The PDK used here is ASAP7 with modified .lib files: the timing, capacitance and power values were changed, while the .lef, .gds and wire RC files are unchanged. All results below are for the modified .lib, and differ from what the original PDK gives.

## config.mk

```make
export PLATFORM = asap7
export DESIGN_NAME = write_back_stage
export DESIGN_NICKNAME = d
export VERILOG_FILES = /design/src/rtl/wb_pkg.sv /design/src/rtl/load_extend.sv /design/src/rtl/write_back_stage.sv
export SDC_FILE = /design/constraint.sdc
export NUM_CORES = 1
export LEC_CHECK = 0
export BUFFER_PORTS_ARGS = -buffer_cell BUFx2_ASAP7_75t_R
export CAP_MARGIN = 20
export CORE_MARGIN = 1
export CORE_UTILIZATION = 40
export CORNER = TC
export DETAILED_ROUTE_END_ITERATION = 6
export HOLD_SLACK_MARGIN = 15.0
export PLACE_DENSITY = 0.66
export SKIP_LAST_GASP = 1
export SYNTH_ARGS = -nofsm -noshare
export SYNTH_HDL_FRONTEND = slang
export SYNTH_SLANG_ARGS = --single-unit
export TC_NLDM_LIB_FILES = /design/modified/asap7sc7p5t_AO_RVT_TT_nldm_211120.lib /design/modified/asap7sc7p5t_INVBUF_RVT_TT_nldm_220122.lib /design/modified/asap7sc7p5t_OA_RVT_TT_nldm_211120.lib /design/modified/asap7sc7p5t_SIMPLE_RVT_TT_nldm_211120.lib /design/modified/asap7sc7p5t_SEQ_RVT_TT_nldm_220123.lib
```

## constraint.sdc

```tcl
# times in ps, capacitances in fF
create_clock -name clk -period 320 [get_ports clk]
set_input_delay 16 -clock clk [delete_from_list [all_inputs] [get_ports clk]]
set_output_delay 16 -clock clk [all_outputs]
set_load 3 [all_outputs]
```

## src/rtl/wb_pkg.sv

```systemverilog
// Shared constants for the MIPS write-back stage: source selects, load sizes, default width.
package wb_pkg;

  localparam int WB_DATA_W = 32;

  localparam logic [1:0] WB_SEL_ALU  = 2'b00;
  localparam logic [1:0] WB_SEL_MEM  = 2'b01;
  localparam logic [1:0] WB_SEL_LINK = 2'b10;

  localparam logic [1:0] LD_BYTE = 2'b00;
  localparam logic [1:0] LD_HALF = 2'b01;
  localparam logic [1:0] LD_WORD = 2'b10;

endpackage

```

## src/rtl/load_extend.sv

```systemverilog
// Combinational load-lane extraction (big-endian byte order) with sign/zero extension.
module load_extend
  import wb_pkg::*;
#(
  parameter int DATA_W = WB_DATA_W
) (
  input  logic [DATA_W-1:0] mem_data,
  input  logic [1:0]        offset,
  input  logic [1:0]        size,
  input  logic              is_unsigned,
  output logic [DATA_W-1:0] ext_data
);

  logic [7:0]  byte_lane;
  logic [15:0] half_lane;

  // Offset 0 addresses the most significant byte of the aligned word.
  always_comb begin
    byte_lane = mem_data[DATA_W-1 -: 8];
    case (offset)
      2'd0: byte_lane = mem_data[DATA_W-1  -: 8];
      2'd1: byte_lane = mem_data[DATA_W-9  -: 8];
      2'd2: byte_lane = mem_data[DATA_W-17 -: 8];
      2'd3: byte_lane = mem_data[DATA_W-25 -: 8];
      default: byte_lane = mem_data[DATA_W-1 -: 8];
    endcase
  end

  assign half_lane = offset[1] ? mem_data[DATA_W-17 -: 16] : mem_data[DATA_W-1 -: 16];

  always_comb begin
    ext_data = mem_data;
    case (size)
      LD_BYTE: ext_data = {{(DATA_W-8){~is_unsigned & byte_lane[7]}}, byte_lane};
      LD_HALF: ext_data = {{(DATA_W-16){~is_unsigned & half_lane[15]}}, half_lane};
      default: ext_data = mem_data;
    endcase
  end

endmodule

```

## src/rtl/write_back_stage.sv

```systemverilog
// MIPS write-back stage: source select, registered register-file write port,
// stall/flush handling and a retired-instruction counter.
module write_back_stage
  import wb_pkg::*;
#(
  parameter int DATA_W     = WB_DATA_W,
  parameter int REG_ADDR_W = 5,
  parameter int CNT_W      = 32
) (
  input  logic                  clk,
  input  logic                  rst,
  input  logic                  in_valid,
  input  logic                  stall,
  input  logic                  flush,
  input  logic [DATA_W-1:0]     alu_result,
  input  logic [DATA_W-1:0]     mem_data,
  input  logic [DATA_W-1:0]     pc_plus4,
  input  logic [1:0]            wb_sel,
  input  logic [1:0]            load_size,
  input  logic                  load_unsigned,
  input  logic                  reg_write,
  input  logic [REG_ADDR_W-1:0] rd,
  output logic                  wb_we,
  output logic [REG_ADDR_W-1:0] wb_rd,
  output logic [DATA_W-1:0]     wb_data,
  output logic                  wb_valid,
  output logic [CNT_W-1:0]      retired_cnt
);

  logic [DATA_W-1:0] load_data;
  logic [DATA_W-1:0] next_data;

  load_extend #(.DATA_W(DATA_W)) u_load_extend (
    .mem_data    (mem_data),
    .offset      (alu_result[1:0]),
    .size        (load_size),
    .is_unsigned (load_unsigned),
    .ext_data    (load_data)
  );

  // Reserved select 11 falls through to the ALU result.
  always_comb begin
    next_data = alu_result;
    case (wb_sel)
      WB_SEL_MEM:  next_data = load_data;
      WB_SEL_LINK: next_data = pc_plus4;
      default:     next_data = alu_result;
    endcase
  end

  always_ff @(posedge clk) begin
    if (rst) begin
      wb_valid    <= 1'b0;
      wb_we       <= 1'b0;
      wb_rd       <= '0;
      wb_data     <= '0;
      retired_cnt <= '0;
    end else if (flush) begin
      // Squash only the control bits; rd/data keep their last values.
      wb_valid <= 1'b0;
      wb_we    <= 1'b0;
    end else if (!stall) begin
      wb_valid <= in_valid;
      wb_we    <= in_valid & reg_write & (rd != '0);
      wb_rd    <= rd;
      wb_data  <= next_data;
      if (in_valid) retired_cnt <= retired_cnt + CNT_W'(1);
    end
  end

endmodule

```

## asap7_excerpts/config.mk

```make
# Excerpt of asap7/config.mk
# A value set with ?= is a default, which the design's own settings replace.
export DONT_USE_CELLS          = *x1p*_ASAP7* *xp*_ASAP7*
export DONT_USE_CELLS          += SDF* ICG*
export IO_PLACER_H             ?= M4
export IO_PLACER_V             ?= M5
export MIN_ROUTING_LAYER       ?= M2
export MIN_CLK_ROUTING_LAYER   ?= M4
export MAX_ROUTING_LAYER       ?= M7
```

## asap7_excerpts/tech.lef

```lef
# Excerpt of asap7/lef/asap7_tech_1x_201209.lef
LAYER M1
  TYPE ROUTING ;
  DIRECTION VERTICAL ;
  PITCH 0.036 ;
  WIDTH 0.018 ;
END M1
LAYER M2
  TYPE ROUTING ;
  DIRECTION HORIZONTAL ;
  WIDTH 0.018 ;
  PITCH 0.045 0.036 ;
END M2
LAYER M3
  TYPE ROUTING ;
  DIRECTION VERTICAL ;
  PITCH 0.036 ;
  WIDTH 0.018 ;
END M3
LAYER M4
  TYPE ROUTING ;
  DIRECTION HORIZONTAL ;
  PITCH 0.048 ;
  WIDTH 0.024 ;
END M4
LAYER M5
  TYPE ROUTING ;
  DIRECTION VERTICAL ;
  PITCH 0.048 ;
  WIDTH 0.024 ;
END M5
LAYER M6
  TYPE ROUTING ;
  DIRECTION HORIZONTAL ;
  PITCH 0.064 ;
  WIDTH 0.032 ;
END M6
LAYER M7
  TYPE ROUTING ;
  DIRECTION VERTICAL ;
  PITCH 0.064 ;
  WIDTH 0.032 ;
  TYPE ROUTING ;
  DIRECTION VERTICAL ;
END M7
# Excerpt of asap7/lef/asap7sc7p5t_28_R_1x_220121a.lef
SITE asap7sc7p5t
  CLASS CORE ;
  SIZE 0.054 BY 0.270 ;
END asap7sc7p5t
```

## asap7_excerpts/setRC.tcl

```tcl
# Excerpt of asap7/setRC.tcl
# Resistance in kohm and capacitance in fF, per um of wire. Final timing uses extracted values instead.
set_layer_rc -layer M2 -resistance 4.62311E-02 -capacitance 1.84542E-01
set_layer_rc -layer M3 -resistance 3.63251E-02 -capacitance 1.53955E-01
set_layer_rc -layer M4 -resistance 2.03083E-02 -capacitance 1.89434E-01
set_layer_rc -layer M5 -resistance 1.93005E-02 -capacitance 1.71593E-01
set_layer_rc -layer M6 -resistance 1.18619E-02 -capacitance 1.76146E-01
set_layer_rc -layer M7 -resistance 1.25311E-02 -capacitance 1.47030E-01
set_wire_rc -signal -resistance 3.23151E-02 -capacitance 1.73323E-01
set_wire_rc -clock -resistance 5.13971E-02 -capacitance 1.44549E-01
```

## asap7_excerpts/modified/cells.lib

```liberty
/* modified .lib (not the original values) */
/* An excerpt, not the whole library; the values are the modified ones that the flow read. It holds,
   for a selection of cell families, the type with the most total area after synthesis of run 1.
   Some cells of the worst setup path after layout of run 1 are included. Some of that path's arcs
   have their delay table, with only the index points near the path's slews and loads. Where several
   tables fit an arc's edges, the slowest sets its delay; tables that set no delay on this path are
   left out. The other tables are samples, cut to their first index points. Units and nominal
   conditions, the same in each file, are given once. Other cells, attributes and tables are
   omitted. */
/* /design/modified/asap7sc7p5t_AO_RVT_TT_nldm_211120.lib (modified) */
library (asap7sc7p5t_AO_RVT_TT_nldm_211120) {
  delay_model : table_lookup;
  capacitive_load_unit (1,ff);
  leakage_power_unit : "1pW";
  time_unit : "1ps";
  voltage_unit : "1V";
  input_threshold_pct_fall : 50;
  input_threshold_pct_rise : 50;
  nom_voltage : 0.7;
  output_threshold_pct_fall : 50;
  output_threshold_pct_rise : 50;
  slew_lower_threshold_pct_fall : 10;
  slew_lower_threshold_pct_rise : 10;
  slew_upper_threshold_pct_fall : 90;
  slew_upper_threshold_pct_rise : 90;
  lu_table_template (delay_template_7x7_x1) {
    variable_1 : input_net_transition;
    variable_2 : total_output_net_capacitance;
  }
  cell (AO221x1_ASAP7_75t_R) {
    area : 0.1458;
    leakage_power () {
      value : 236.783;
    }
    pin (Y) {
      direction : output;
      function : "(A1 * A2) + (B1 * B2) + (C)";
      timing () {
        related_pin : "A1";
        timing_sense : positive_unate;
        timing_type : combinational;
        cell_rise (delay_template_7x7_x1) {
          index_1 ("5, 10");
          index_2 ("0.72, 1.44, 2.88");
          values ( \
            "25.0371, 28.758, 35.1377", \
            "26.4459, 30.1635, 36.5427" \
          );
        }
      }
    }
    pin (A1) {
      direction : input;
      capacitance : 0.415281;
      rise_capacitance : 0.40913;
      fall_capacitance : 0.415281;
    }
    pin (A2) {
      direction : input;
      capacitance : 0.385093;
      rise_capacitance : 0.383145;
      fall_capacitance : 0.385093;
    }
    pin (B1) {
      direction : input;
      capacitance : 0.455696;
      rise_capacitance : 0.455528;
      fall_capacitance : 0.455696;
    }
    pin (B2) {
      direction : input;
      capacitance : 0.42676;
      rise_capacitance : 0.42676;
      fall_capacitance : 0.421876;
    }
    pin (C) {
      direction : input;
      capacitance : 0.423859;
      rise_capacitance : 0.418222;
      fall_capacitance : 0.423859;
    }
  }
}
/* /design/modified/asap7sc7p5t_INVBUF_RVT_TT_nldm_220122.lib (modified) */
library (asap7sc7p5t_INVBUF_RVT_TT_nldm_211120) {
  lu_table_template (delay_template_7x7_x1) {
    variable_1 : input_net_transition;
    variable_2 : total_output_net_capacitance;
  }
  cell (BUFx2_ASAP7_75t_R) {
    area : 0.0729;
    leakage_power () {
      value : 223.739;
    }
    pin (Y) {
      direction : output;
      function : "A";
      timing () {
        related_pin : "A";
        timing_sense : positive_unate;
        timing_type : combinational;
        cell_rise (delay_template_7x7_x1) {
          index_1 ("5, 10");
          index_2 ("1.44, 2.88");
          values ( \
            "10.7976, 12.9117", \
            "11.9311, 14.0007" \
          );
        }
      }
    }
    pin (A) {
      direction : input;
      capacitance : 0.577021;
      rise_capacitance : 0.577021;
      fall_capacitance : 0.576968;
    }
  }
  cell (INVx1_ASAP7_75t_R) {
    area : 0.04374;
    leakage_power () {
      value : 107.945;
    }
    pin (Y) {
      direction : output;
      function : "!A";
      timing () {
        related_pin : "A";
        timing_sense : negative_unate;
        timing_type : combinational;
        cell_rise (delay_template_7x7_x1) {
          index_1 ("5, 10, 20");
          index_2 ("0.72, 1.44, 2.88");
          values ( \
            "4.90408, 6.98729, 11.0586", \
            "6.17655, 8.24729, 12.2922", \
            "8.23117, 10.8407, 15.0269" \
          );
        }
      }
    }
    pin (A) {
      direction : input;
      capacitance : 0.576533;
      rise_capacitance : 0.576533;
      fall_capacitance : 0.576272;
    }
  }
}
/* /design/modified/asap7sc7p5t_OA_RVT_TT_nldm_211120.lib (modified) */
library (asap7sc7p5t_OA_RVT_TT_nldm_211120) {
  lu_table_template (delay_template_7x7_x1) {
    variable_1 : input_net_transition;
    variable_2 : total_output_net_capacitance;
  }
  power_lut_template (power_template_7x7_x1) {
    variable_1 : input_transition_time;
    variable_2 : total_output_net_capacitance;
  }
  cell (OA21x2_ASAP7_75t_R) {
    area : 0.10206;
    leakage_power () {
      value : 273.846;
    }
    pin (Y) {
      direction : output;
      function : "(A1 * B) + (A2 * B)";
      timing () {
        related_pin : "A1";
        timing_sense : positive_unate;
        timing_type : combinational;
        cell_rise (delay_template_7x7_x1) {
          index_1 ("5, 10");
          index_2 ("1.44, 2.88");
          values ( \
            "10.5175, 12.3564", \
            "11.2758, 13.1135" \
          );
        }
      }
      internal_power () {
        related_pin : "B";
        when : "(!A1 * A2)";
        rise_power (power_template_7x7_x1) {
          index_1 ("5, 10, 20");
          index_2 ("1.44, 2.88");
          values ( \
            "0.200809, 0.210513", \
            "0.196528, 0.20594", \
            "0.19169, 0.196048" \
          );
        }
      }
    }
    pin (A1) {
      direction : input;
      capacitance : 0.565778;
      rise_capacitance : 0.558088;
      fall_capacitance : 0.565778;
    }
    pin (A2) {
      direction : input;
      capacitance : 0.596589;
      rise_capacitance : 0.595602;
      fall_capacitance : 0.596589;
    }
    pin (B) {
      direction : input;
      capacitance : 0.584107;
      rise_capacitance : 0.584107;
      fall_capacitance : 0.576413;
    }
  }
}
/* /design/modified/asap7sc7p5t_SIMPLE_RVT_TT_nldm_211120.lib (modified) */
library (asap7sc7p5t_SIMPLE_RVT_TT_nldm_211120) {
  lu_table_template (delay_template_7x7_x1) {
    variable_1 : input_net_transition;
    variable_2 : total_output_net_capacitance;
  }
  power_lut_template (power_template_7x7_x1) {
    variable_1 : input_transition_time;
    variable_2 : total_output_net_capacitance;
  }
  cell (AND2x2_ASAP7_75t_R) {
    area : 0.08748;
    leakage_power () {
      value : 372.967;
    }
    pin (Y) {
      direction : output;
      function : "(A * B)";
      timing () {
        related_pin : "B";
        timing_sense : positive_unate;
        timing_type : combinational;
        cell_rise (delay_template_7x7_x1) {
          index_1 ("5, 10");
          index_2 ("1.44, 2.88");
          values ( \
            "11.8263, 14.0298", \
            "12.8356, 15.0349" \
          );
        }
      }
      internal_power () {
        related_pin : "B";
        rise_power (power_template_7x7_x1) {
          index_1 ("5, 10");
          index_2 ("1.44, 2.88");
          values ( \
            "0.124319, 0.129947", \
            "0.121918, 0.127484" \
          );
        }
      }
    }
    pin (A) {
      direction : input;
      capacitance : 0.531659;
      rise_capacitance : 0.531659;
      fall_capacitance : 0.517113;
    }
    pin (B) {
      direction : input;
      capacitance : 0.578954;
      rise_capacitance : 0.578627;
      fall_capacitance : 0.578954;
    }
  }
  cell (NAND2x1_ASAP7_75t_R) {
    area : 0.08748;
    leakage_power () {
      value : 187.945;
    }
    pin (Y) {
      direction : output;
      function : "(!A) + (!B)";
      timing () {
        related_pin : "A";
        timing_sense : negative_unate;
        timing_type : combinational;
        cell_rise (delay_template_7x7_x1) {
          index_1 ("5, 10");
          index_2 ("0.72, 1.44, 2.88");
          values ( \
            "8.09414, 10.4062, 14.9158", \
            "9.43215, 11.8201, 16.3146" \
          );
        }
      }
    }
    pin (A) {
      direction : input;
      capacitance : 1.01989;
      rise_capacitance : 1.01989;
      fall_capacitance : 0.98259;
    }
    pin (B) {
      direction : input;
      capacitance : 1.02004;
      rise_capacitance : 1.01851;
      fall_capacitance : 1.02004;
    }
  }
  cell (NOR2x1_ASAP7_75t_R) {
    area : 0.08748;
    leakage_power () {
      value : 201.874;
    }
    pin (Y) {
      direction : output;
      function : "(!A * !B)";
      timing () {
        related_pin : "A";
        timing_sense : negative_unate;
        timing_type : combinational;
        cell_rise (delay_template_7x7_x1) {
          index_1 ("5, 10");
          index_2 ("0.72, 1.44");
          values ( \
            "8.26157, 10.759", \
            "9.60001, 12.1172" \
          );
        }
      }
    }
    pin (A) {
      direction : input;
      capacitance : 1.16158;
      rise_capacitance : 1.11794;
      fall_capacitance : 1.16158;
    }
    pin (B) {
      direction : input;
      capacitance : 1.17993;
      rise_capacitance : 1.17993;
      fall_capacitance : 1.17706;
    }
  }
  cell (OR3x1_ASAP7_75t_R) {
    area : 0.08748;
    leakage_power () {
      value : 201.524;
    }
    pin (Y) {
      direction : output;
      function : "(A) + (B) + (C)";
    }
    pin (A) {
      direction : input;
      capacitance : 0.579679;
      rise_capacitance : 0.579679;
      fall_capacitance : 0.577624;
    }
    pin (B) {
      direction : input;
      capacitance : 0.542001;
      rise_capacitance : 0.530908;
      fall_capacitance : 0.542001;
    }
    pin (C) {
      direction : input;
      capacitance : 0.542281;
      rise_capacitance : 0.530154;
      fall_capacitance : 0.542281;
    }
  }
  cell (OR5x1_ASAP7_75t_R) {
    area : 0.11664;
    pin (Y) {
      direction : output;
      function : "(A) + (B) + (C) + (D) + (E)";
      timing () {
        related_pin : "E";
        timing_sense : positive_unate;
        timing_type : combinational;
        cell_fall (delay_template_7x7_x1) {
          index_1 ("20, 40, 80");
          index_2 ("0.72, 1.44, 2.88");
          values ( \
            "44.5416, 48.7056, 55.4031", \
            "47.5138, 51.6904, 58.3784", \
            "51.9732, 56.2271, 63.0085" \
          );
        }
      }
    }
    pin (A) {
      direction : input;
      capacitance : 0.506328;
      rise_capacitance : 0.506328;
      fall_capacitance : 0.504991;
    }
    pin (B) {
      direction : input;
      capacitance : 0.460274;
      rise_capacitance : 0.448993;
      fall_capacitance : 0.460274;
    }
    pin (C) {
      direction : input;
      capacitance : 0.458646;
      rise_capacitance : 0.447042;
      fall_capacitance : 0.458646;
    }
    pin (D) {
      direction : input;
      capacitance : 0.459263;
      rise_capacitance : 0.4479;
      fall_capacitance : 0.459263;
    }
    pin (E) {
      direction : input;
      capacitance : 0.495825;
      rise_capacitance : 0.483639;
      fall_capacitance : 0.495825;
    }
  }
  cell (XNOR2x2_ASAP7_75t_R) {
    area : 0.16038;
    leakage_power () {
      value : 444.69;
    }
    pin (Y) {
      direction : output;
      function : "(A * B) + (!A * !B)";
      timing () {
        related_pin : "B";
        timing_sense : negative_unate;
        timing_type : combinational;
        when : "!A";
        cell_rise (delay_template_7x7_x1) {
          index_1 ("10, 20");
          index_2 ("1.44, 2.88");
          values ( \
            "22.6004, 25.0935", \
            "24.8689, 27.3808" \
          );
        }
      }
    }
    pin (A) {
      direction : input;
      capacitance : 0.943475;
      rise_capacitance : 0.939341;
      fall_capacitance : 0.943475;
    }
    pin (B) {
      direction : input;
      capacitance : 0.912138;
      rise_capacitance : 0.912138;
      fall_capacitance : 0.810697;
    }
  }
}
/* /design/modified/asap7sc7p5t_SEQ_RVT_TT_nldm_220123.lib (modified) */
library (asap7sc7p5t_SEQ_RVT_TT_nldm_220123) {
  lu_table_template (delay_template_7x7) {
    variable_1 : input_net_transition;
    variable_2 : total_output_net_capacitance;
  }
  power_lut_template (passive_power_template_7x1) {
    variable_1 : input_transition_time;
  }
  cell (DFFHQNx1_ASAP7_75t_R) {
    area : 0.2916;
    leakage_power () {
      value : 411.229;
    }
    pin (QN) {
      direction : output;
      function : "IQN";
      timing () {
        related_pin : "CLK";
        timing_sense : non_unate;
        timing_type : rising_edge;
        cell_fall (delay_template_7x7) {
          index_1 ("10, 20");
          index_2 ("2.88, 5.76, 11.52");
          values ( \
            "50.367, 60.6811, 77.8011", \
            "53.0821, 63.3988, 80.5248" \
          );
        }
      }
    }
    pin (CLK) {
      direction : input;
      capacitance : 0.488978;
      rise_capacitance : 0.488701;
      fall_capacitance : 0.488978;
      internal_power () {
        when : "(!D * !QN)";
        fall_power (passive_power_template_7x1) {
          index_1 ("5, 10");
          values ( \
            "0.648436, 0.644558" \
          );
        }
      }
    }
    pin (D) {
      direction : input;
      capacitance : 0.575587;
      rise_capacitance : 0.575587;
      fall_capacitance : 0.572377;
    }
    ff (IQN,IQNN) {
      clocked_on : "CLK";
      next_state : "!D";
    }
  }
}
```

Results with the modified .lib:
* Cells and area after synthesis of run 1, for the excerpt's cell types
** Cells by type
- DFFHQNx1 :: number 71, area of all instances 20.704 um2
- OA21x2 :: number 61, area of all instances 6.226 um2
- AND2x2 :: number 68, area of all instances 5.949 um2
- AO221x1 :: number 32, area of all instances 4.666 um2
- INVx1 :: number 98, area of all instances 4.287 um2
- XNOR2x2 :: number 21, area of all instances 3.368 um2
- BUFx2 :: number 40, area of all instances 2.916 um2
- OR3x1 :: number 23, area of all instances 2.012 um2
- OR5x1 :: number 8, area of all instances 0.933 um2
- NAND2x1 :: number 6, area of all instances 0.525 um2
- NOR2x1 :: number 4, area of all instances 0.350 um2
- other types (20) :: number 160, area of all instances 19.698 um2
- total :: number 592, area of all instances 71.632 um2

* Worst setup path after layout of run 1, arc by arc
With extracted wires. A load is pins plus wire; the timer also models wire resistance, so a delay can differ from the table's value at that load.
** Start of the path
- Path type :: register to register
- Launch clock arrival :: 39.0 ps
** Arc by arc
- DFFHQNx1 :: pins CLK to QN, edge in and out rise to fall, input wire delay 0.0 ps, input transition 14.8 ps, load 4.88 fF, cell delay 58.7 ps
- OR5x1 :: pins A to Y, edge in and out fall to fall, input wire delay 0.3 ps, input transition 41.6 ps, load 1.27 fF, cell delay 44.8 ps
- OR5x2 :: pins D to Y, edge in and out fall to fall, input wire delay 0.1 ps, input transition 18.7 ps, load 13.29 fF, cell delay 78.9 ps
- OR5x1 :: pins E to Y, edge in and out fall to fall, input wire delay 3.8 ps, input transition 61.3 ps, load 0.87 fF, cell delay 50.7 ps
- XNOR2x2 :: pins B to Y, edge in and out fall to rise, input wire delay 0.1 ps, input transition 16.0 ps, load 0.66 fF, cell delay 22.6 ps
- AND2x2 :: pins B to Y, edge in and out rise to rise, input wire delay 0.0 ps, input transition 6.9 ps, load 0.71 fF, cell delay 11.1 ps
** At the end point
- Arrival time :: 310.2 ps
- Required time :: 349.9 ps
- Slack :: 39.7 ps

Results with the modified .lib:
==> out/metrics.cfg, run 1 <==
[placement]
post-place-cells = 838
dp_slack_ps = 44.9
dpl.hpwl_um = 1480
io_buffers = 182
gp_congestion = 0.577

[global_route]
grt_pass1_vias = 6469
track_usage_pct = 10.4
grt_max_degree = 50
grt-ovfl-total = 0
grt_pass1_wl_um = 3080

[critical_path]
r2r_end = retired_cnt[14]$_SDFFE_PP0P_
cpMaxStageDelayCell = OR5x2
worstPathBufferInverterCount = 0
rr_worst_depth = 5
crit_fanout = 16
crit_family = simple AND/OR/NAND/NOR gates
critPathCaptureType = register
start_kind = register
cp.arrival_ps = 310
cp_slowest_stage_delay_ps = 79
regToRegSetupSlack_ps = 40
crit_path_frequent_cell = OR5x1
required_ps = 350
critical_path_class = reg2reg
cp_cell_sequence = OR5x1 > OR5x2 > OR5x1 > XNOR2x2 > AND2x2
r2r-start = retired_cnt[5]$_SDFFE_PP0P_

[logic_synthesis]
synth_compound_area_share_pct = 37.8
ys_seq_elements = 71
ys.flop_type = DFFHQNx1
synthAdderAreaFrac_pct = 0
synth.cell_area_um2 = 71.6
synthTopCellsByCount = INVx1, DFFHQNx1, AND2x2
ys_top_cells_by_area = DFFHQNx1, OA21x2, AND2x2
syn_nets = 704
syn_inst = 592
ys_warn_count = 1
synthMostInstantiatedCell = INVx1
synthArstFlopShare_pct = 0
synth_comb_area_leader = compound AO/OA/AOI/OAI gates
synth_top_area_share_pct = 28.9
synth_xor_area_share_pct = 5.19
yosysSeqAreaShare_pct = 28.9
yosys.area_share.simple_pct = 17.8
synth_cell_type_count = 31
yosysTopAreaCell = DFFHQNx1
avgSynthCellArea_um2 = 0.121

[floorplanning]
core_area_um2 = 176
io_pins = 183
die_h_um = 15.4
die_x_um = 15.4
fp.dieArea_um2 = 237
initial_core_util_pct = 40.6
rows = 49

[cts]
cts_sinks = 71
clock-root-buffer = BUFx4
cts_buffer_depth = 2
cts_made_buffers = 9
cts_max_level = 3
clk_pin_slew_worst_paths_ps = 16
clk_latency_ps = 39
postCtsSetupBuffers = 0
cts_tree = done

[pwr]
pwr_density_cell_mw_per_mm2 = 7870
p_leak_nw = 159
worst_ir_drop_vdd_uv = 2980

[routing]
drcViolationCount = 0
avgRoutedWirePerCell_um = 2.11
via_per_inst = 7.04
drt_pass1_iterations = 4
drtAntennaViolNets = 0
routed_wl_um = 2010
vias = 6708
drt-initial-drc-count = 172

[min_path]
hold_class = in2reg
hold_path_end = wb_data[30]$_SDFFE_PP0P_
hold_depth = 5
hold_start = alu_result[30]

[cells_and_area]
drive_gt1_share_pct = 58.1
num_antenna_cells = 0
areaGrowthSynthToFinish_pct = 32.3
stdcell_count = 953
nNetsFinal = 964
fillCellCount = 994

[sta]
min_period_over_period_pct = 87.6
finalSetupViolCount = 0
hold_viol = 0
fin_ws_ps = 39.7
min_period_ps = 280
worst_slew_pin_slew_ps = 147
rsz0062_at_grt = false
slew_violations = 0
fin_setup_tns_ps = 0
finalClockSkew_ps = 2.52
worst_slew_margin_rel_pct = 54.2
max_freq_mhz = 3570

[status]
status = finished, final reports clean

[flow_run]
maxCapViolCount = 0

[cells by family after synthesis]
group,after synthesis
flip-flops,71
XOR/XNOR,23
buffers and inverters,139
AND/OR/NAND/NOR,139
AO/OA/AOI/OAI,220
[stage by stage]
stage,utilization (%),hold slack (ps),total power [mW],area [um^2]
floorplan,-,26.7,0.430,71.6
global placement,48.3,39.4,0.481,85.3
detailed placement,48.3,39.9,0.483,85.3
CTS,53.5,15.0,0.746,94.4
global route,53.7,15.1,0.764,94.8
finish,53.7,15.2,0.746,94.8
[placed cells by master, fill, tap and decap left out, types with 4 or more instances in the layout]
cell type / count
BUFx3: 7
AOI221x1: 17
OR5x1: 8
OAI21x1: 6
OR4x2: 4
OR2x2: 5
OA21x2: 61
XNOR2x2: 21
DFFHQNx1: 71
OR4x1: 13
OA22x2: 6
AO221x1: 32
AO211x2: 6
BUFx2: 283
AOI21x1: 20
AO21x1: 47
AO222x2: 6
BUFx4: 9
OR3x1: 23
NAND2x1: 6
NOR2x1: 4
INVx1: 98
AND2x2: 68
OA211x2: 14
AND3x1: 5
[cell type report]
type | count | area [um^2] | area share (%)
Multi-Input combinational cell | 382 | 43.6 | 46.0
Timing Repair Buffer | 290 | 21.2 | 22.4
Sequential cell | 71 | 20.7 | 21.8
Inverter | 98 | 4.29 | 4.52
Tap cell | 98 | 2.86 | 3.01
Clock buffer | 14 | 2.11 | 2.23
[flip-flops by register name, indices dropped and copies added, names as in the netlist]
signal	count
wb_valid	1
retired_cnt	32
wb_we	1
wb_rd	5
wb_data	32
[what timing repair did]
item,CTS,global route
setup endpoints to repair,0,0
endpoints found under the hold margin,38,4
gates resized for setup,0,0
hold buffers,96,5
[per-layer routing]
| metal | wire length [um] | vias to the layer above | share of wire [%] | global-route usage (%) |
|---|---|---|---|---|
| M5 | 78 | 0 | 3.9 | 2.85 |
| M1 | - | 2616 | - | - |
| M3 | 967 | 507 | 48 | 21.2 |
| M7 | 0 | - | 0 | 0 |
| M4 | 276 | 100 | 14 | 4.77 |
| M2 | 691 | 3485 | 34 | 21.5 |
| M6 | 0 | 0 | 0 | 0 |
[tightest hold or removal path, delay by kind of cell]
family / cells / cell delay (ps)
compound gates: 3 / 30
buf+inv: 2 / 20
[power by group]
| group | switching, mW | internal (mW) | total (mW) |
|---|---|---|---|
| clock | 0.0992 | 0.148 | 0.247 |
| sequential | 0.00380 | 0.313 | 0.316 |
| combinational | 0.0845 | 0.0978 | 0.182 |
| total | 0.188 | 0.558 | 0.746 |
[worst max path at each step]
stage	slack [ps]	from	endpoint	cells past startpoint
after floorplan	64	retired_cnt[5]$_SDFFE_PP0P_	retired_cnt[18]$_SDFFE_PP0P_	6
after global placement	49	retired_cnt[5]$_SDFFE_PP0P_	retired_cnt[14]$_SDFFE_PP0P_	5
after detailed placement	45	retired_cnt[5]$_SDFFE_PP0P_	retired_cnt[14]$_SDFFE_PP0P_	5
after CTS	42	retired_cnt[5]$_SDFFE_PP0P_	retired_cnt[14]$_SDFFE_PP0P_	5
after global routing	37	retired_cnt[5]$_SDFFE_PP0P_	retired_cnt[14]$_SDFFE_PP0P_	5
final	40	retired_cnt[5]$_SDFFE_PP0P_	retired_cnt[14]$_SDFFE_PP0P_	5
No activity file was read; power rests on OpenSTA's default activity.
==> inputs of run 2 (changes only) <==
--- a/config.mk
+++ b/config.mk
@@ -5,6 +5,7 @@
 export SDC_FILE = /design/constraint.sdc
 export NUM_CORES = 1
 export LEC_CHECK = 0
+export ABC_AREA = 1
 export BUFFER_PORTS_ARGS = -buffer_cell BUFx2_ASAP7_75t_R
 export CAP_MARGIN = 20
 export CORE_MARGIN = 1
@@ -12,9 +13,11 @@
 export CORNER = TC
 export DETAILED_ROUTE_END_ITERATION = 6
 export HOLD_SLACK_MARGIN = 15.0
-export PLACE_DENSITY = 0.66
+export PLACE_DENSITY = 0.65
 export SKIP_LAST_GASP = 1
 export SYNTH_ARGS = -nofsm -noshare
 export SYNTH_HDL_FRONTEND = slang
+export SYNTH_HIERARCHICAL = 1
+export SYNTH_MINIMUM_KEEP_SIZE = 0
 export SYNTH_SLANG_ARGS = --single-unit
 export TC_NLDM_LIB_FILES = /design/modified/asap7sc7p5t_AO_RVT_TT_nldm_211120.lib /design/modified/asap7sc7p5t_INVBUF_RVT_TT_nldm_220122.lib /design/modified/asap7sc7p5t_OA_RVT_TT_nldm_211120.lib /design/modified/asap7sc7p5t_SIMPLE_RVT_TT_nldm_211120.lib /design/modified/asap7sc7p5t_SEQ_RVT_TT_nldm_220123.lib
Results with the modified .lib:
==> run 2 against run 1 <==
Clock power fell by 15%. Critical path depth grew 6. Global-route usage is 0.20 points lower. Register-to-register slack better by 110 ps. Sequential share of layout area fell by 2.2 points. Clock skew up 0.17 ps. Combinational power rose by 16%.
==> out/metrics.cfg, run 2 <==
[status]
status = finished, final reports clean  ; unchanged

[critical_path]
crit_fanout = 35  ; was 16
cp_cell_sequence = BUFx2 > NOR2x1 > OAI21x1 > INVx1 > OAI21x1 > OAI21x1 > AO22x1 > OAI21x1 > BUFx2 > INVx2 > BUFx2  ; was OR5x1 > OR5x2 > OR5x1 > XNOR2x2 > AND2x2
critPathCaptureType = register  ; unchanged
crit_family = compound AO/OA/AOI/OAI gates  ; was simple AND/OR/NAND/NOR gates
start_kind = primary input  ; was register
critical_path_class = in2reg  ; was reg2reg
crit_path_frequent_cell = OAI21x1  ; was OR5x1
worstPathBufferInverterCount = 5  ; was 0
cpMaxStageDelayCell = OAI21x1  ; was OR5x2
required_ps = 355  ; was 350 ps
cp.arrival_ps = 228  ; was 310 ps
cp_slowest_stage_delay_ps = 47  ; was 79 ps

[pwr]
power_mw = 0.737  ; was 0.746 mW
pwr_density_cell_mw_per_mm2 = 7000  ; was 7870 mW/mm^2
power_frac_clock_pct = 28.6  ; was 33.1%
comb_power_share_pct = 28.8  ; was 24.5%
power.switching_mw = 0.211  ; was 0.188 mW
p_leak_nw = 176  ; was 159 nW
worst_ir_drop_vdd_uv = 2210  ; was 2980 uV
pwr-share-seq_pct = 42.6  ; was 42.4%
switching_share_pct = 28.6  ; was 25.1%
p_int_mw = 0.526  ; was 0.558 mW

[cells_and_area]
areaGrowthSynthToFinish_pct = 34.7  ; was 32.3%
final_common_cell = BUFx2  ; unchanged
fillCellCount = 1080  ; was 994
reg.largest.list = retired_cnt x32, wb_data x32, wb_rd x5  ; unchanged
layout_common_cells = BUFx2, INVx1, OAI21x1  ; was BUFx2, INVx1, DFFHQNx1
nNetsFinal = 1143  ; was 964
drive_gt1_share_pct = 54.0  ; was 58.1%
num_antenna_cells = 0  ; unchanged

[sta]
slew_violations = 0  ; unchanged
worst_slew_margin_rel_pct = 60.5  ; was 54.2%
worst_slew_pin_slew_ps = 126  ; was 147 ps
min_period_over_period_pct = 60.4  ; was 87.6%
min_period_ps = 193  ; was 280 ps
finalClockSkew_ps = 2.69  ; was 2.52 ps
hold_viol = 0  ; unchanged
finalSetupViolCount = 0  ; unchanged
rsz0062_at_grt = false  ; unchanged
fin_setup_tns_ps = 0  ; unchanged
max_freq_mhz = 5170  ; was 3570 MHz

[floorplanning]
initial_core_util_pct = 40.7  ; was 40.6%
io_pins = 183  ; unchanged
rows = 51  ; was 49
die_h_um = 16.0  ; was 15.4 um
fp.dieArea_um2 = 255  ; was 237 um^2
core_area_um2 = 192  ; was 176 um^2
die_x_um = 16.0  ; was 15.4 um

[cts]
cts_max_level = 3  ; unchanged
clk_latency_ps = 40  ; was 39 ps
cts_made_buffers = 9  ; unchanged
cts_resized = 0  ; unchanged
cts_hold_buf = 157  ; was 96
clock-root-buffer = BUFx4  ; unchanged
cts_tree = done  ; unchanged
clk_pin_slew_worst_paths_ps = 16  ; about the same
postCtsSetupBuffers = 0  ; unchanged
cts_buffer_depth = 2  ; unchanged
cts_sinks = 71  ; unchanged

[routing]
top_layer = M5  ; unchanged
drt-initial-drc-count = 163  ; was 172
route.m4.wl_um = 228  ; was 276 um
drtAntennaViolNets = 0  ; unchanged
m3_length_um = 1010  ; was 967 um
via_per_inst = 6.38  ; was 7.04
drcViolationCount = 0  ; unchanged
avgRoutedWirePerCell_um = 1.88  ; was 2.11 um
routed_wl_um = 2140  ; was 2010 um
vias = 7257  ; was 6708
drt_pass1_iterations = 4  ; unchanged
wl_m2_um = 780  ; was 691 um

[logic_synthesis]
synth_cell_type_count = 31  ; unchanged
syn_nets = 821  ; was 704
yosysTopAreaCell = DFFHQNx1  ; unchanged
syn_inst = 709  ; was 592
synth.cell_area_um2 = 78.1  ; was 71.6 um^2
ys_top_cells_by_area = DFFHQNx1, OAI21x1, OA21x2  ; was DFFHQNx1, OA21x2, AND2x2
ys_warn_count = 33  ; was 1
synthArstFlopShare_pct = 0  ; unchanged
yosysSeqAreaShare_pct = 26.5  ; was 28.9%
synthMostInstantiatedCell = INVx1  ; unchanged
synthTopCellsByCount = INVx1, OAI21x1, OA21x2  ; was INVx1, DFFHQNx1, AND2x2
avgSynthCellArea_um2 = 0.110  ; was 0.121 um^2
ys.flop_type = DFFHQNx1  ; unchanged
ys_seq_elements = 71  ; unchanged
synth_top_area_share_pct = 26.5  ; was 28.9%

[placement]
dpl.hpwl_um = 1590  ; was 1480 um
gp_congestion = 0.569  ; was 0.577
io_buffers = 182  ; unchanged

[min_path]
hold_class = in2reg  ; unchanged

[global_route]
grt-ovfl-total = 0  ; unchanged
track_usage_pct = 10.2  ; was 10.4%
grt_pass1_wl_um = 3340  ; was 3080 um
grt_pass1_vias = 6978  ; was 6469
grt_max_degree = 39  ; was 50

[flow_run]
maxCapViolCount = 0  ; unchanged

-- run 2: stage by stage --
step	worst slack [ps]	hold slack (ps)	utilization, %	cell area [um^2]	instances
2_1_floorplan	161	17.8	-	78.1	709
3_3_place_gp	109	28.8	47.9	91.8	963
3_5_place_dp	107	28.8	47.9	91.8	963
4_1_cts	132	15.0	54.8	105	1136
5_1_grt	119	15.7	54.9	105	1138
6_report	127	17.1	54.9	105	1138
-- run 2: final timing paths --
| kind | startpoint | endpoint | slack [ps] | cells after the start |
|---|---|---|---|---|
| hold / removal | pc_plus4[29] | wb_data[29]$_SDFFE_PP0P_ | 17 | 5 |
| setup reg to reg | retired_cnt[16]$_SDFFE_PP0P_ | retired_cnt[19]$_SDFFE_PP0P_ | 145 | 7 |
| hold reg to reg | retired_cnt[31]$_SDFFE_PP0P_ | retired_cnt[31]$_SDFFE_PP0P_ | 52 | 3 |
| setup / recovery | alu_result[1] | wb_data[26]$_SDFFE_PP0P_ | 127 | 11 |
-- run 2: power by group through the flow --
stage / logic (mW) / clock network, mW / registers [mW]
floorplan: 0.123 / 0 / 0.323
finish: 0.212 / 0.211 / 0.314
global placement: 0.170 / 0 / 0.323
detailed placement: 0.170 / 0 / 0.323
global route: 0.221 / 0.221 / 0.314
CTS: 0.210 / 0.214 / 0.314
-- run 2: kinds of logic after synthesis --
group                  count (synthesis)  share of synthesized area (%)
buffers and inverters                195                           13.3
DFF                                   71                           26.5
and+or+nand+nor                      212                           26.1
AOI/OAI and AO/OA                    231                           34.2
-- run 2: final cells by class --
type | instances | area (um^2) | share of cell area, %
Sequential cell | 71 | 20.7 | 19.7
Clock inverter | 4 | 0.365 | 0.346
Timing Repair Buffer | 346 | 25.3 | 24.0
Multi-Input combinational cell | 443 | 47.0 | 44.7
Clock buffer | 12 | 1.47 | 1.40
Inverter | 160 | 7.41 | 7.04
Tap cell | 102 | 2.97 | 2.83
-- run 2: layer usage --
| metal | up-vias | global-route usage (%) |
|---|---|---|
| M1 | 2932 | - |
| M2 | 3761 | 21.9 |
| M3 | 447 | 20.1 |
| M4 | 117 | 3.63 |
| M5 | 0 | 4.00 |
| M6 | 0 | 0 |
| M7 | - | 0 |
-- run 2: worst register-to-register path, stage by stage, from the launching register on --
cell and delay (ps):
DFFHQNx1 59, NOR2x1 25, AND2x2 17, AND2x2 13, AND3x4 19, AOI21x1 12, BUFx2 12, OA21x2 10
==> inputs of run 3 (changes only) <==
--- a/config.mk
+++ b/config.mk
@@ -5,7 +5,7 @@
 export SDC_FILE = /design/constraint.sdc
 export NUM_CORES = 1
 export LEC_CHECK = 0
-export ABC_AREA = 1
+export ABC_AREA = 0
 export BUFFER_PORTS_ARGS = -buffer_cell BUFx2_ASAP7_75t_R
 export CAP_MARGIN = 20
 export CORE_MARGIN = 1
==> constraint.sdc (replaced) <==
# times in ps, capacitances in fF
create_clock -name clk -period 200 [get_ports clk]
set_input_delay 10 -clock clk [delete_from_list [all_inputs] [get_ports clk]]
set_output_delay 10 -clock clk [all_outputs]
set_load 3 [all_outputs]
Results with the modified .lib:
==> run 3 against run 2 <==
Combinational power grew 66%. Core utilization grew 1.7 points. Global-route usage grew 0.14 points. The flow now finishes with violations (setup timing). Clock power grew 84%. Worst hold slack gained 0.14 ps. Non-clock buffer count grew 22. Largest cell class unchanged. Final area is essentially flat. Wire length shrank 0.23%.
==> out/metrics.cfg, run 3 <==
[logic_synthesis]
ys_top_cells_by_area = DFFHQNx1, AO21x1, INVx1  ; was DFFHQNx1, OAI21x1, OA21x2
synth_cell_type_count = 28  ; was 31
ys.flop_type = DFFHQNx1  ; unchanged
yosysTopAreaCell = DFFHQNx1  ; unchanged
yosysSeqAreaShare_pct = 27.0  ; was 26.5%
synth_top_area_share_pct = 27.0  ; was 26.5%
ys_seq_elements = 71  ; unchanged
syn_inst = 696  ; was 709
synth.cell_area_um2 = 76.6  ; was 78.1 um^2
synthArstFlopShare_pct = 0  ; unchanged
avgSynthCellArea_um2 = 0.110  ; about the same
syn_nets = 808  ; was 821
synthTopCellsByCount = AO21x1, INVx1, DFFHQNx1  ; was INVx1, OAI21x1, OA21x2
ys_warn_count = 33  ; unchanged
synthMostInstantiatedCell = AO21x1  ; was INVx1

[global_route]
busiest_layer = M2  ; unchanged
track_usage_pct = 10.3  ; was 10.2%
grt_use_m2_pct = 21.3  ; was 21.9%
grt_max_degree = 46  ; was 39
grt_pass1_vias = 7201  ; was 6978
use_m4_pct = 3.10  ; was 3.63%
grt_pass1_wl_um = 3320  ; was 3340 um
grt-ovfl-total = 0  ; unchanged
use_m3_pct = 21.2  ; was 20.1%

[cells_and_area]
reg.largest.list = retired_cnt x32, wb_data x32, wb_rd x5  ; unchanged
final_common_cell = BUFx2  ; unchanged
seq_area_um2 = 20.7  ; unchanged
nNetsFinal = 1120  ; was 1143
areaGrowthSynthToFinish_pct = 37.4  ; was 34.7%
num_antenna_cells = 0  ; unchanged
layout_common_cells = BUFx2, AO21x1, INVx1  ; was BUFx2, INVx1, OAI21x1
multiInputGateArea_um2 = 45.9  ; was 47.0 um^2
drive_gt1_share_pct = 49.5  ; was 54.0%
fillCellCount = 1075  ; was 1080

[floorplanning]
die_x_um = 15.8  ; was 16.0 um
rows = 50  ; was 51
core_area_um2 = 186  ; was 192 um^2
io_pins = 183  ; unchanged
initial_core_util_pct = 41.2  ; was 40.7%
fp.dieArea_um2 = 251  ; was 255 um^2
die_h_um = 15.8  ; was 16.0 um

[placement]
gp_congestion = 0.614  ; was 0.569
dpl.hpwl_um = 1580  ; was 1590 um
io_buffers = 182  ; unchanged

[routing]
drtAntennaViolNets = 0  ; unchanged
drt_pass1_iterations = 4  ; unchanged
drt-initial-drc-count = 256  ; was 163
via_per_inst = 6.63  ; was 6.38
vias = 7378  ; was 7257
routed_wl_um = 2130  ; was 2140 um
drcViolationCount = 0  ; unchanged
avgRoutedWirePerCell_um = 1.92  ; was 1.88 um

[critical_path]
r2r-start = retired_cnt[11]$_SDFFE_PP0P_  ; was retired_cnt[16]$_SDFFE_PP0P_
required_ps = 230  ; was 355 ps
r2r_end = retired_cnt[31]$_SDFFE_PP0P_  ; was retired_cnt[19]$_SDFFE_PP0P_
regToRegSetupSlack_ps = -33  ; was 145 ps
critical_path_class = reg2reg  ; was in2reg
start_kind = register  ; was primary input
critPathCaptureType = register  ; unchanged
rr_worst_depth = 6  ; was 7
crit_fanout = 4  ; was 35
crit_path_start = retired_cnt[11]$_SDFFE_PP0P_  ; was alu_result[1]
cp.arrival_ps = 262  ; was 228 ps

[status]
violations = setup timing
status = complete, but fails checks  ; was finished, final reports clean

[cts]
cts_max_level = 3  ; unchanged
cts_made_buffers = 9  ; unchanged
cts_tree = done  ; unchanged
clk_latency_ps = 39  ; was 40 ps
cts_resized = 0  ; unchanged
cts_buffer_depth = 2  ; unchanged
cts_sinks = 71  ; unchanged
clk_pin_slew_worst_paths_ps = 16  ; about the same
clock-root-buffer = BUFx4  ; unchanged

[sta]
timing.hold.ws_ps = 17.3  ; was 17.1 ps
hold_viol = 0  ; unchanged
min_period_over_period_pct = 116
fin_ws_ps = -32.6  ; was 127 ps
min_period_ps = 233
finalClockSkew_ps = 2.46  ; was 2.69 ps
worst_slew_margin_rel_pct = 79.8  ; was 60.5%
max_freq_mhz = 4300
finalSetupViolCount = 22  ; was 0
slew_violations = 0  ; unchanged
rsz0062_at_grt = true  ; was false
worst_slew_pin_slew_ps = 64.5  ; was 126 ps

[pwr]
power_mw = 1.25  ; was 0.737 mW
pwr_density_cell_mw_per_mm2 = 11800  ; was 7000 mW/mm^2
p_leak_nw = 182  ; was 176 nW
worst_ir_drop_vdd_uv = 4040  ; was 2210 uV

[min_path]
hold_class = in2reg  ; unchanged
hold_path_end = wb_data[31]$_SDFFE_PP0P_  ; was wb_data[29]$_SDFFE_PP0P_
hold_depth = 5  ; unchanged
hold_start = alu_result[31]  ; was pc_plus4[29]

[flow_run]
maxCapViolCount = 0  ; unchanged

run 3: cell count changes in the layout (fill, tap and decap cells not counted), moves of 58 or more:
cell     delta
AO21x1     +98
BUFx2      -58
BUFx3      +72
OA21x2     -72
OAI21x1    -73
run 3: cells by family (layout without fill, tap and decap cells):
logic type / count (synthesis) / in the layout / share of synthesized area (%)
buf+inv: 180 / 497 / 13.1
xor+xnor: 19 / 19 / 3.98
simple gates: 187 / 187 / 22.3
flops: 71 / 71 / 27.0
compound gates: 239 / 239 / 33.6
run 3: timing repair:
action | CTS | global route
setup buffers | 11 | 3
pin swaps | 17 | 8
setup endpoints to repair | 21 | 23
endpoints found under the hold margin | 42 | 1
hold buffers | 100 | 1
run 3: worst max-delay path, cell delays in order (launching register included):
cell and delay, ps:
DFFHQNx1 52, OR4x1 38, OR5x1 48, OR5x1 47, BUFx3 15, OAI21x1 5
AND3x2 17
run 3: how the worst max path moves through the flow:
stage,cells after the start,slack (ps),to
after global routing,6,-35,retired_cnt[31]$_SDFFE_PP0P_
after CTS,6,-44,retired_cnt[31]$_SDFFE_PP0P_
after detailed placement,5,-46,retired_cnt[27]$_SDFFE_PP0P_
final,6,-33,retired_cnt[31]$_SDFFE_PP0P_
after global placement,5,-44,retired_cnt[27]$_SDFFE_PP0P_
after floorplan,5,-44,retired_cnt[27]$_SDFFE_PP0P_
run 3: per-layer routing:
metal	routed length [um]	up-vias
M7	0	-
M6	0	0
M5	134	0
M4	214	129
M3	1040	469
M2	745	3772
M1	-	3008
run 3: power by group:
group          leakage, nW  internal [mW]  switching [mW]
clock network         4.93          0.227           0.161
logic                  149          0.190           0.162
registers             28.3          0.499         0.00758
run 3: stage by stage:
step | area [um^2] | cells | worst slack [ps] | TNS (ps) | utilization (%)
2_1_floorplan | 76.8 | 696 | -43.8 | -493 | -
4_1_cts | 105 | 1110 | -44.2 | -454 | 56.5
5_1_grt | 105 | 1113 | -35.4 | -519 | 56.6
3_3_place_gp | 94.5 | 983 | -44.2 | -540 | 50.8
6_report | 105 | 1113 | -32.6 | -428 | 56.6
3_5_place_dp | 94.5 | 983 | -46.1 | -565 | 50.8
run 3: area by class of cell:
class	instances	share of cell area (%)
Multi-Input combinational cell	445	43.6
Clock inverter	3	0.208
Timing Repair Buffer	368	27.1
Sequential cell	71	19.7
Inverter	113	4.71
Tap cell	100	2.77
Clock buffer	13	1.87
